File: src/rtl/mem_port_arbiter_pkg.sv
// Shared definitions for the RAM port arbiter, boot loader and RAM wrapper.
package mem_port_arbiter_pkg;

   localparam int RAM_ADDR_W = 16;
   localparam int RAM_DATA_W = 32;

   typedef enum logic [1:0] {
      BOOT   = 2'd0,
      SETTLE = 2'd1,
      RUN    = 2'd2
   } arb_state_t;

   // Saturating 4-bit increment: never passes lim.
   function automatic logic [3:0] sat_inc(input logic [3:0] v, input logic [3:0] lim);
      return (v >= lim) ? lim : v + 4'd1;
   endfunction

endpackage

File: src/rtl/mem_port_arbiter_if.sv
// CPU-side request bus: instruction fetch and load/store handshakes.
interface mem_port_arbiter_if
   import mem_port_arbiter_pkg::*;
#(
   parameter int ADDR_W = RAM_ADDR_W,
   parameter int DATA_W = RAM_DATA_W
);

   logic              if_req;
   logic [ADDR_W-1:0] if_addr;
   logic              if_gnt;
   logic              if_rvalid;
   logic [DATA_W-1:0] if_rdata;

   logic              dm_req;
   logic              dm_we;
   logic [ADDR_W-1:0] dm_addr;
   logic [DATA_W-1:0] dm_wdata;
   logic              dm_gnt;
   logic              dm_rvalid;
   logic [DATA_W-1:0] dm_rdata;

   // CPU core side
   modport master (
      output if_req, if_addr, dm_req, dm_we, dm_addr, dm_wdata,
      input  if_gnt, if_rvalid, if_rdata, dm_gnt, dm_rvalid, dm_rdata
   );

   // Arbiter side
   modport slave (
      input  if_req, if_addr, dm_req, dm_we, dm_addr, dm_wdata,
      output if_gnt, if_rvalid, if_rdata, dm_gnt, dm_rvalid, dm_rdata
   );

endinterface

File: src/rtl/mem_port_arbiter_fetch_starve_counter.sv
// Counts consecutive denied fetch cycles and forces one fetch win once the
// count reaches MAX_WAIT. Only counts while the arbiter is in RUN.
module fetch_starve_counter
   import mem_port_arbiter_pkg::*;
#(
   parameter int MAX_WAIT = 4
) (
   input  logic Clk,
   input  logic Reset,
   input  logic run,
   input  logic if_req,
   input  logic if_gnt,
   output logic force_if
);

   localparam logic [3:0] WAIT_LIM = 4'(MAX_WAIT);

   logic [3:0] wait_cnt;

   // Saturating count of denied fetch cycles; any grant or dropped request clears it.
   always_ff @(posedge Clk or posedge Reset) begin
      if (Reset) begin
         wait_cnt <= '0;
      end else if (run && if_req && !if_gnt) begin
         wait_cnt <= sat_inc(wait_cnt, WAIT_LIM);
      end else begin
         wait_cnt <= '0;
      end
   end

   assign force_if = (wait_cnt == WAIT_LIM);

endmodule

File: src/rtl/mem_port_arbiter.sv
// Single RAM port shared by the boot loader, CPU fetch and CPU load/store.
//
//  state  | meaning
//  -------+-----------------------------------------------------------
//  BOOT   | loader owns the port, CPU stalled, no grants
//  SETTLE | one quiet cycle after boot_done, no writes, no grants
//  RUN    | CPU released; data wins over fetch except when fetch starved
module mem_port_arbiter
   import mem_port_arbiter_pkg::*;
#(
   parameter int ADDR_W   = RAM_ADDR_W,
   parameter int DATA_W   = RAM_DATA_W,
   parameter int MAX_WAIT = 4
) (
   input  logic              Clk,
   input  logic              Reset,

   input  logic              boot_wren,
   input  logic [ADDR_W-1:0] boot_addr,
   input  logic [DATA_W-1:0] boot_data,
   input  logic              boot_done,

   mem_port_arbiter_if.slave cpu,

   output logic [ADDR_W-1:0] mem_addr,
   output logic              mem_wren,
   output logic [DATA_W-1:0] mem_wdata,
   input  logic [DATA_W-1:0] mem_q,

   output logic              cpu_run
);

   localparam logic [1:0] ST_BOOT   = BOOT;
   localparam logic [1:0] ST_SETTLE = SETTLE;
   localparam logic [1:0] ST_RUN    = RUN;

   logic [1:0] state_q;
   logic [1:0] state_d;
   logic       run;
   logic       force_if;
   logic       if_win;
   logic       dm_win;
   logic       if_tag_q;
   logic       dm_tag_q;

   // Next-state: BOOT waits for the loader, SETTLE is a single cycle, RUN is sticky.
   always_comb begin
      state_d = state_q;
      case (state_q)
         ST_BOOT:   if (boot_done) state_d = ST_SETTLE;
         ST_SETTLE: state_d = ST_RUN;
         ST_RUN:    state_d = ST_RUN;
         default:   state_d = ST_BOOT;
      endcase
   end

   // State register; Reset returns to BOOT immediately.
   always_ff @(posedge Clk or posedge Reset) begin
      if (Reset) state_q <= ST_BOOT;
      else       state_q <= state_d;
   end

   assign run     = (state_q == ST_RUN);
   assign cpu_run = run;

   fetch_starve_counter #(
      .MAX_WAIT (MAX_WAIT)
   ) u_starve (
      .Clk      (Clk),
      .Reset    (Reset),
      .run      (run),
      .if_req   (cpu.if_req),
      .if_gnt   (if_win),
      .force_if (force_if)
   );

   // Same-cycle arbitration: data first, fetch when alone or starved.
   always_comb begin
      if_win = run && cpu.if_req && (!cpu.dm_req || force_if);
      dm_win = run && cpu.dm_req && !if_win;
   end

   assign cpu.if_gnt = if_win;
   assign cpu.dm_gnt = dm_win;

   // RAM port mux. Reset gates the loader strobe so the port is quiet while held.
   always_comb begin
      mem_addr  = cpu.if_addr;
      mem_wdata = cpu.dm_wdata;
      mem_wren  = 1'b0;
      case (state_q)
         ST_BOOT: begin
            mem_addr  = boot_addr;
            mem_wdata = boot_data;
            mem_wren  = boot_wren && !Reset;
         end
         ST_SETTLE: begin
            mem_addr  = boot_addr;
            mem_wdata = boot_data;
         end
         ST_RUN: begin
            mem_addr = dm_win ? cpu.dm_addr : cpu.if_addr;
            mem_wren = dm_win && cpu.dm_we;
         end
         default: ;
      endcase
   end

   // Read-return tags: mark which requester owns next cycle's mem_q. Stores leave no tag.
   always_ff @(posedge Clk or posedge Reset) begin
      if (Reset) begin
         if_tag_q <= 1'b0;
         dm_tag_q <= 1'b0;
      end else begin
         if_tag_q <= if_win;
         dm_tag_q <= dm_win && !cpu.dm_we;
      end
   end

   assign cpu.if_rvalid = if_tag_q;
   assign cpu.dm_rvalid = dm_tag_q;
   assign cpu.if_rdata  = mem_q;
   assign cpu.dm_rdata  = mem_q;

endmodule

File: src/flat_wrapper.sv
// flat-port wrapper written by rule: the top's interface ports become plain ports
module mem_port_arbiter_flat import mem_port_arbiter_pkg::*;
#(
   parameter int ADDR_W   = RAM_ADDR_W,
   parameter int DATA_W   = RAM_DATA_W,
   parameter int MAX_WAIT = 4
)
  (Clk, Reset, boot_wren, boot_addr, boot_data, boot_done, mem_addr, mem_wren, mem_wdata, mem_q, cpu_run, cpu_if_req, cpu_if_addr, cpu_dm_req, cpu_dm_we, cpu_dm_addr, cpu_dm_wdata, cpu_if_gnt, cpu_if_rvalid, cpu_if_rdata, cpu_dm_gnt, cpu_dm_rvalid, cpu_dm_rdata);
  mem_port_arbiter_if #(.ADDR_W(ADDR_W), .DATA_W(DATA_W)) cpu_i ();
  input  logic Clk;
  input  logic Reset;
  input  logic boot_wren;
  input  logic [ADDR_W-1:0] boot_addr;
  input  logic [DATA_W-1:0] boot_data;
  input  logic boot_done;
  output logic [ADDR_W-1:0] mem_addr;
  output logic mem_wren;
  output logic [DATA_W-1:0] mem_wdata;
  input  logic [DATA_W-1:0] mem_q;
  output logic cpu_run;
  input wire logic [$bits(cpu_i.if_req)-1:0] cpu_if_req;
  input wire logic [$bits(cpu_i.if_addr)-1:0] cpu_if_addr;
  input wire logic [$bits(cpu_i.dm_req)-1:0] cpu_dm_req;
  input wire logic [$bits(cpu_i.dm_we)-1:0] cpu_dm_we;
  input wire logic [$bits(cpu_i.dm_addr)-1:0] cpu_dm_addr;
  input wire logic [$bits(cpu_i.dm_wdata)-1:0] cpu_dm_wdata;
  output wire logic [$bits(cpu_i.if_gnt)-1:0] cpu_if_gnt;
  output wire logic [$bits(cpu_i.if_rvalid)-1:0] cpu_if_rvalid;
  output wire logic [$bits(cpu_i.if_rdata)-1:0] cpu_if_rdata;
  output wire logic [$bits(cpu_i.dm_gnt)-1:0] cpu_dm_gnt;
  output wire logic [$bits(cpu_i.dm_rvalid)-1:0] cpu_dm_rvalid;
  output wire logic [$bits(cpu_i.dm_rdata)-1:0] cpu_dm_rdata;
  assign cpu_i.if_req = cpu_if_req;
  assign cpu_i.if_addr = cpu_if_addr;
  assign cpu_i.dm_req = cpu_dm_req;
  assign cpu_i.dm_we = cpu_dm_we;
  assign cpu_i.dm_addr = cpu_dm_addr;
  assign cpu_i.dm_wdata = cpu_dm_wdata;
  assign cpu_if_gnt = cpu_i.if_gnt;
  assign cpu_if_rvalid = cpu_i.if_rvalid;
  assign cpu_if_rdata = cpu_i.if_rdata;
  assign cpu_dm_gnt = cpu_i.dm_gnt;
  assign cpu_dm_rvalid = cpu_i.dm_rvalid;
  assign cpu_dm_rdata = cpu_i.dm_rdata;
  mem_port_arbiter #(.ADDR_W(ADDR_W), .DATA_W(DATA_W), .MAX_WAIT(MAX_WAIT)) u_core (.Clk(Clk), .Reset(Reset), .boot_wren(boot_wren), .boot_addr(boot_addr), .boot_data(boot_data), .boot_done(boot_done), .cpu(cpu_i), .mem_addr(mem_addr), .mem_wren(mem_wren), .mem_wdata(mem_wdata), .mem_q(mem_q), .cpu_run(cpu_run));
endmodule
File: config.mk
export PLATFORM = ihp-sg13g2
export DESIGN_NAME = mem_port_arbiter_flat
export DESIGN_NICKNAME = d
export VERILOG_FILES = /design/src/rtl/mem_port_arbiter_pkg.sv /design/src/rtl/mem_port_arbiter_if.sv /design/src/rtl/mem_port_arbiter_fetch_starve_counter.sv /design/src/rtl/mem_port_arbiter.sv /design/src/flat_wrapper.sv
export SDC_FILE = /design/constraint.sdc
export NUM_CORES = 1
export LEC_CHECK = 0
export BUFFER_PORTS_ARGS = -buffer_cell sg13g2_buf_2
export CORE_MARGIN = 20
export CORE_UTILIZATION = 29
export CTS_CLUSTER_SIZE = 4
export DETAILED_ROUTE_END_ITERATION = 8
export PLACE_DENSITY = 0.93
export SLEW_MARGIN = 15
export SYNTH_ARGS = -nofsm -noshare
export SYNTH_HDL_FRONTEND = slang
export SYNTH_SLANG_ARGS = --single-unit
export TNS_END_PERCENT = 1
File: constraint.sdc
create_clock -name Clk -period 1.2 [get_ports Clk]
set_input_delay 0 -clock Clk [delete_from_list [all_inputs] [get_ports Clk]]
set_output_delay 0 -clock Clk [all_outputs]
set_load 0.01 [all_outputs]
File: ihp-sg13g2_excerpts/config.mk
# Some lines of ihp-sg13g2/config.mk
# A value set with ?= is a default, which the design's own settings replace.
export DONT_USE_CELLS += \
sg13g2_lgcp_1 \
sg13g2_sighold \
sg13g2_slgcp_1 \
sg13g2_dfrbp_2
export IO_PLACER_V ?= Metal2
export IO_PLACER_H ?= Metal3
export CORE_MARGIN ?= 17.5
export PLACE_DENSITY ?= 0.65
export MIN_ROUTING_LAYER    ?= Metal2
export MAX_ROUTING_LAYER    ?= Metal5
File: ihp-sg13g2_excerpts/tech.lef
# Some lines of ihp-sg13g2/lef/sg13g2_tech.lef
LAYER Metal2
  TYPE ROUTING ;
  DIRECTION VERTICAL ;
  PITCH 0.48 ;
  WIDTH 0.20 ;
END Metal2
LAYER Metal3
  TYPE ROUTING ;
  DIRECTION HORIZONTAL ;
  PITCH 0.42 ;
  WIDTH 0.20 ;
END Metal3
LAYER Metal4
  TYPE ROUTING ;
  DIRECTION VERTICAL ;
  PITCH 0.48 ;
  WIDTH 0.20 ;
END Metal4
LAYER Metal5
  TYPE ROUTING ;
  DIRECTION HORIZONTAL ;
  PITCH 0.42 ;
  WIDTH 0.20 ;
END Metal5
# Some lines of ihp-sg13g2/lef/sg13g2_stdcell.lef
SITE CoreSite
  CLASS CORE ;
  SIZE 0.48 BY 3.78 ;
END CoreSite
File: ihp-sg13g2_excerpts/setRC.tcl
# Some lines of ihp-sg13g2/setRC.tcl
# kohm/um and pF/um, for estimates until the routed wires are extracted.
set_layer_rc -layer Metal2 -resistance 2.53519E-03 -capacitance 1.69121E-04
set_layer_rc -layer Metal3 -resistance 1.54329E-03 -capacitance 1.82832E-04
set_layer_rc -layer Metal4 -resistance 6.31424E-04 -capacitance 1.66454E-04
set_layer_rc -layer Metal5 -resistance 6.84051E-04 -capacitance 8.57431E-05
set_wire_rc -signal -resistance 2.07259E-03 -capacitance 1.73072E-04
set_wire_rc -clock -resistance 2.48603E-03 -capacitance 1.44812E-04
File: ihp-sg13g2_excerpts/cells.lib
/* Parts of the Liberty data used for synthesis and timing (excerpt, values as in the source). It
   holds, for a selection of cell families, the type with the most total area after synthesis. It
   also covers part of the worst setup path after layout. Delay tables are given for some arcs of
   that path. Other cells, attributes and tables are omitted. */
/* ihp-sg13g2/lib/sg13g2_stdcell_typ_1p20V_25C.lib */
library (sg13g2_stdcell_typ_1p20V_25C) {
  delay_model : table_lookup;
  capacitive_load_unit (1,pf);
  leakage_power_unit : "1pW";
  time_unit : "1ns";
  voltage_unit : "1V";
  nom_temperature : 25;
  nom_voltage : 1.2;
  operating_conditions (sg13g2_stdcell_typ_1p20V_25C) {
    process : 1;
    temperature : 25;
    voltage : 1.2;
  }
  lu_table_template (TIMING_DELAY_7x7ds1) {
    variable_1 : input_net_transition;
    variable_2 : total_output_net_capacitance;
  }
  cell (sg13g2_buf_1) {
    area : 7.2576;
    cell_leakage_power : 110.317;
    pin (X) {
      direction : "output";
      function : "A";
      max_capacitance : 0.3;
      timing () {
        related_pin : "A";
        timing_sense : positive_unate;
        timing_type : combinational;
        cell_rise (TIMING_DELAY_7x7ds1) {
          index_1 ("0.0186, 0.0966, 0.174, 0.3294, 0.6408, 1.263, 2.5074");
          index_2 ("0.001, 0.0234, 0.039, 0.0648, 0.108, 0.18, 0.3");
          values ( \
            "0.0497009, 0.115315, 0.158891, 0.230819, 0.350969, 0.551218, 0.884669", \
            "0.0829743, 0.149228, 0.192875, 0.26469, 0.385024, 0.585176, 0.91895", \
            "0.103788, 0.170779, 0.214343, 0.286279, 0.406452, 0.606907, 0.940268", \
            "0.132908, 0.202704, 0.246186, 0.317797, 0.437829, 0.63809, 0.971759", \
            "0.172056, 0.249008, 0.292117, 0.363637, 0.483223, 0.683356, 1.01661", \
            "0.224761, 0.315172, 0.358203, 0.429152, 0.5489, 0.747993, 1.08054", \
            "0.295565, 0.406667, 0.45348, 0.525325, 0.64542, 0.845755, 1.1786" \
          );
        }
      }
    }
    pin (A) {
      direction : "input";
      capacitance : 0.00226339;
      rise_capacitance : 0.00229273;
      fall_capacitance : 0.00223405;
    }
  }
  cell (sg13g2_dfrbpq_1) {
    area : 48.9888;
    cell_leakage_power : 510.516;
    pin (Q) {
      direction : "output";
      function : "IQ";
      max_capacitance : 0.3;
    }
    pin (CLK) {
      direction : "input";
      capacitance : 0.00276968;
      rise_capacitance : 0.00296935;
      fall_capacitance : 0.00253673;
    }
    pin (D) {
      direction : "input";
      capacitance : 0.00141962;
      rise_capacitance : 0.00140953;
      fall_capacitance : 0.00142972;
    }
    pin (RESET_B) {
      direction : "input";
      capacitance : 0.00508666;
      rise_capacitance : 0.00509659;
      fall_capacitance : 0.00507838;
    }
    ff (IQ,IQN) {
      clear : "RESET_B'";
      clocked_on : "CLK";
      next_state : "D";
    }
  }
  cell (sg13g2_mux2_1) {
    area : 18.144;
    cell_leakage_power : 246.339;
    pin (X) {
      direction : "output";
      function : "(!S*A0)+(S*A1)";
      max_capacitance : 0.3;
      timing () {
        related_pin : "A1";
        timing_sense : positive_unate;
        timing_type : combinational;
        cell_fall (TIMING_DELAY_7x7ds1) {
          index_1 ("0.0186, 0.0966, 0.174, 0.3294, 0.6408, 1.263, 2.5074");
          index_2 ("0.001, 0.0234, 0.039, 0.0648, 0.108, 0.18, 0.3");
          values ( \
            "0.0969935, 0.171768, 0.209285, 0.267736, 0.364094, 0.52397, 0.790293", \
            "0.128675, 0.204437, 0.242149, 0.300674, 0.397011, 0.557194, 0.823168", \
            "0.152699, 0.230586, 0.268573, 0.327502, 0.423945, 0.58401, 0.850178", \
            "0.188545, 0.271794, 0.310339, 0.370033, 0.467021, 0.627078, 0.893433", \
            "0.239042, 0.332715, 0.372456, 0.432614, 0.529993, 0.690466, 0.957403", \
            "0.306832, 0.41617, 0.459313, 0.521213, 0.618894, 0.779639, 1.04617", \
            "0.400154, 0.532625, 0.581955, 0.649399, 0.748703, 0.910653, 1.17651" \
          );
        }
      }
    }
    pin (A0) {
      direction : "input";
      capacitance : 0.00278055;
      rise_capacitance : 0.00282301;
      fall_capacitance : 0.00273808;
    }
    pin (A1) {
      direction : "input";
      capacitance : 0.00288461;
      rise_capacitance : 0.0029269;
      fall_capacitance : 0.00284232;
    }
    pin (S) {
      direction : "input";
      capacitance : 0.00505031;
      rise_capacitance : 0.00509659;
      fall_capacitance : 0.00500403;
    }
  }
}
# Use of the excerpt's cells after synthesis
[synth_cell_usage]
columns = ["cell", "count", "total_area_um2"]
rows = [
  ["mux2_1", 58, 1052.4],
  ["buf_1", 70, 508.0],
  ["dfrbpq_1", 7, 342.9],
  ["types not in the excerpt (17)", 34, 401.0],
  ["total", 169, 2304.3],
]

# Cell delays on the worst setup path of the routed design
# With extracted wires. A load is pins plus wire; the timer also models wire resistance, so a delay can differ from the table's value at that load.
[layout_path_start]
path_type = "reg2out"
launch_clock_arrival_ns = 0.1588
[layout_path_arcs]
columns = ["cell", "pins", "edges", "input_wire_delay_ns", "in_slew_ns", "fanout", "load_cap_pF", "cell_delay_ns"]
rows = [
  ["dfrbpq_1", "CLK->Q", "rise->fall", 0.0000, 0.0325, 5, 0.0221, 0.2124],
  ["nand2b_1", "A_N->Y", "fall->fall", 0.0002, 0.0753, 1, 0.0062, 0.1084],
  ["a21oi_2", "B1->Y", "fall->rise", 0.0001, 0.0516, 3, 0.0087, 0.0748],
  ["buf_1", "A->X", "rise->rise", 0.0001, 0.0649, 4, 0.0287, 0.1501],
  ["mux2_2", "S->X", "rise->fall", 0.0005, 0.1231, 1, 0.0046, 0.2068],
  ["mux2_1", "A1->X", "fall->fall", 0.0000, 0.0388, 1, 0.0042, 0.1161],
  ["buf_2", "A->X", "fall->fall", 0.0000, 0.0383, 1, 0.0142, 0.0879],
]
[layout_path_end]
t_arrival_ns = 1.1166
t_required_ns = 1.2000
setup_slack_ns = 0.0834

==> run metrics <==
status finished, final reports clean; clk_skew between 0.0009 and 0.001 ns; Clk Latency, worst-skew pair 0.16 ns; GP Congestion around 0.60; DR pass1 iterations 4; Net Sw Frac 34.29%; Synth Register Bits 7; Top Layer Used Metal4; CP startpoint kind register; power share of the clock group 6.6%; peak supply drop around 5.5 mV; Setup Fix Bufs, Post-CTS 0; die footprint about 0.017 mm²; Core Area between 0.007 and 0.008 mm²; crit path launch u_core.state_q[0]; Metal4 Wirelength about 38 µm; final setup fails 0; global-route wire length before repair around 12000 µm; crit path time final 1.117 ns; CP required between 1 and 1.5 ns; r2r setup slk approximately 0.38 ns; pwr dens roughly 640 mW/mm²; max_slew headroom 91.73%; Synth cell types 20; crit end category output pin; Site Rows 22; Least-Margin Pin Slew ~0.21 ns; worst setup margin 0.08343 ns; post-synthesis cell area ~0.0023 mm²; clk sinks 7; Avg Synthesized Cell Area about 14 µm²; count of pins over their slew limit 0; CTS tree done; hold depth 0; max-cap viol count 0; RR Endpoint u_core.u_starve.wait_cnt[1]; IO Pins roughly 270; vias roughly 1400; RSZ-0062 raised after global routing no; DR WL Metal3 4105 µm; Mapped Nets 320; fin crit share between 90% and 100%; Critical Path Sink mem_addr[14]; worst reg-to-reg path cell count 3; Final ANT Viol Nets 0; vias in the first global route around 1500; final core occ between 40 and 50%; number of diodes 0; Int Pwr 0.001471 W; Fin. Hold Viols 0; Synth Warn # 1; initial antenna violation count 0; Initial DRC Count between 70 and 80; Crit Path Max Fanout 5; final setup TNS 0 ns; Worst Hold Class in2out; Root Buffer buf_4; design area ~0.0035 mm²; Worst Path Arrival around 1.1 ns; WS Path Type reg2out; Tap Cells 0; Total Routing Usage GR 6.803%; Initial Util 31.20%; # DRC 0; Overflow after GRT 0; Leak Pwr around 270 nW; Layout Nets between 400 and 500; vias per inst roughly 4.9; Metal2 Wirelength approximately 4900 µm; share of cells above drive strength 1 between 60% and 70%; clock-pin slew on the worst setup and hold paths 0.03 ns; Routed wire per std cell 31.62 µm; dpl hpwl about 8300 µm; Post-Synthesis Cells ~170; DP Area 0.003420 mm²; CTS H-tree depth 1; max-fanout violation count 0; IO Port Bufs ~170; fmax between 0.8 and 0.9 GHz; routed wire length 9075 µm; largest net degree at the start of global routing 9; Die W approximately 130 µm; Sequential Power Share ~18%; sequential-to-total area share from yosys stat between 10% and 20%; Area growth syn-to-layout 52.05%; number of CTS-inserted buffers 3; die extent in y roughly 130 µm; Comb pwr share 75.6%; worst slack at placement ~0.23 ns; net switching power between 0.0007 and 0.0008 W; min-delay src mem_q[9]; FF-to-FF Start u_core.state_q[1]; Max clock buf depth 2
-- worst min-delay path by stage --
stage                                      end  slack [ns]
after detailed placement      cpu_dm_rdata[25]     0.00005
final                          cpu_dm_rdata[9]     0.00001
after global routing          cpu_if_rdata[16]      0.0001
after floorplan           u_core.cpu.dm_rvalid        0.06
after global placement        cpu_dm_rdata[25]     0.00005
after CTS                     cpu_dm_rdata[25]     0.00005
-- flip-flops by register name, indices dropped and copies added (netlist names) --
signal,count
u_core.u_starve.wait_cnt,3
u_core.state_q,2
u_core.cpu.dm_rvalid,1
u_core.cpu.if_rvalid,1
-- kinds of logic after synthesis --
kind of cell              share of synthesized area [%]
AOI/OAI and AO/OA                                 2.205
xor gates and xnor gates                          1.260
buffers and inverters                             23.54
DFF                                               14.88
muxes                                             50.87
and+or+nand+nor                                   7.244
-- worst max-delay path, cell delays in order, from the launching register on --
cell and delay, ns:
dfrbpq_1 0.21, nand2b_1 0.11, a21oi_2 0.07, buf_1 0.15, mux2_2 0.21, mux2_1 0.12
buf_2 0.09
-- synth_stat cells --
master     n  area share (%)
nor3_1     4             1.6
inv_1      2            0.47
a21oi_2    1            0.63
nand2b_1   2            0.79
nand3_1    2            0.79
nand2_1    3            0.94
a21oi_1    2            0.79
buf_1     70              22
mux2_2     6             5.2
and2_1     1            0.39
nor2_1     1            0.31
mux2_1    58              46
dfrbpq_1   7              15
xor2_1     1            0.63
buf_8      1             1.0
nor2b_1    2            0.79
o21ai_1    2            0.79
xnor2_1    1            0.63
nor2b_2    2             1.1
nand3b_1   1            0.55
-- cell type report --
type | instances | area, µm²
fill | 457 | 3881
timing repair buffer | 185 | 1682
multi-input combinational | 89 | 1419
sequential | 7 | 342.9
clock buffer | 3 | 43.55
inverter | 2 | 10.89
clock inverter | 1 | 5.443
-- cell usage in the layout (no fill, tap or decap) --
master,synthesis,final
mux2_2,6,6
and2_1,1,1
a21oi_1,2,2
xnor2_1,1,1
buf_1,70,6
o21ai_1,2,2
nor2_1,1,1
xor2_1,1,1
nand3b_1,1,1
nor3_1,4,4
dfrbpq_1,7,7
a21oi_2,1,1
nand3_1,2,2
dlygate4sd3_1,0,2
nor2b_1,2,2
buf_2,0,177
nor2b_2,2,2
inv_1,2,3
buf_4,0,3
nand2b_1,2,2
nand2_1,3,3
mux2_1,58,58
-- metal layers --
| metal | vias up | GRT usage, % |
|---|---|---|
| Metal5 | - | 0 |
| Metal4 | 0 | 0.2006 |
| Metal3 | 17 | 10.21 |
| Metal2 | 627 | 17.74 |
| Metal1 | 753 | - |
-- metrics by stage --
stage	hold WS, ns	total power, W	instances
after global placement	0.00005415	0.002075	281
final	0.00001145	0.002240	287
after detailed placement	0.00005415	0.002107	281
after floorplan	0.05872	0.001492	169
after global routing	0.0001084	0.002377	287
after CTS	0.00005415	0.002267	287
-- power groups by stage --
stage / logic, W / clock network, W / registers (W)
CTS: 0.00171 / 0.000152 / 0.000400
finish: 0.00169 / 0.000147 / 0.000400
floorplan: 0.00110 / 0 / 0.000396
detailed placement: 0.00170 / 0 / 0.000403
global placement: 0.00168 / 0 / 0.000399
global route: 0.00181 / 0.000164 / 0.000403
-- what timing repair did --
action / 4_1_cts / 5_1_grt
hold buffers: 2 / 0
setup endpoints to repair: 0 / 5
endpoints found under the hold margin: 2 / 0
resized for setup: 0 / 1
Power figures use the tool's default switching activity.
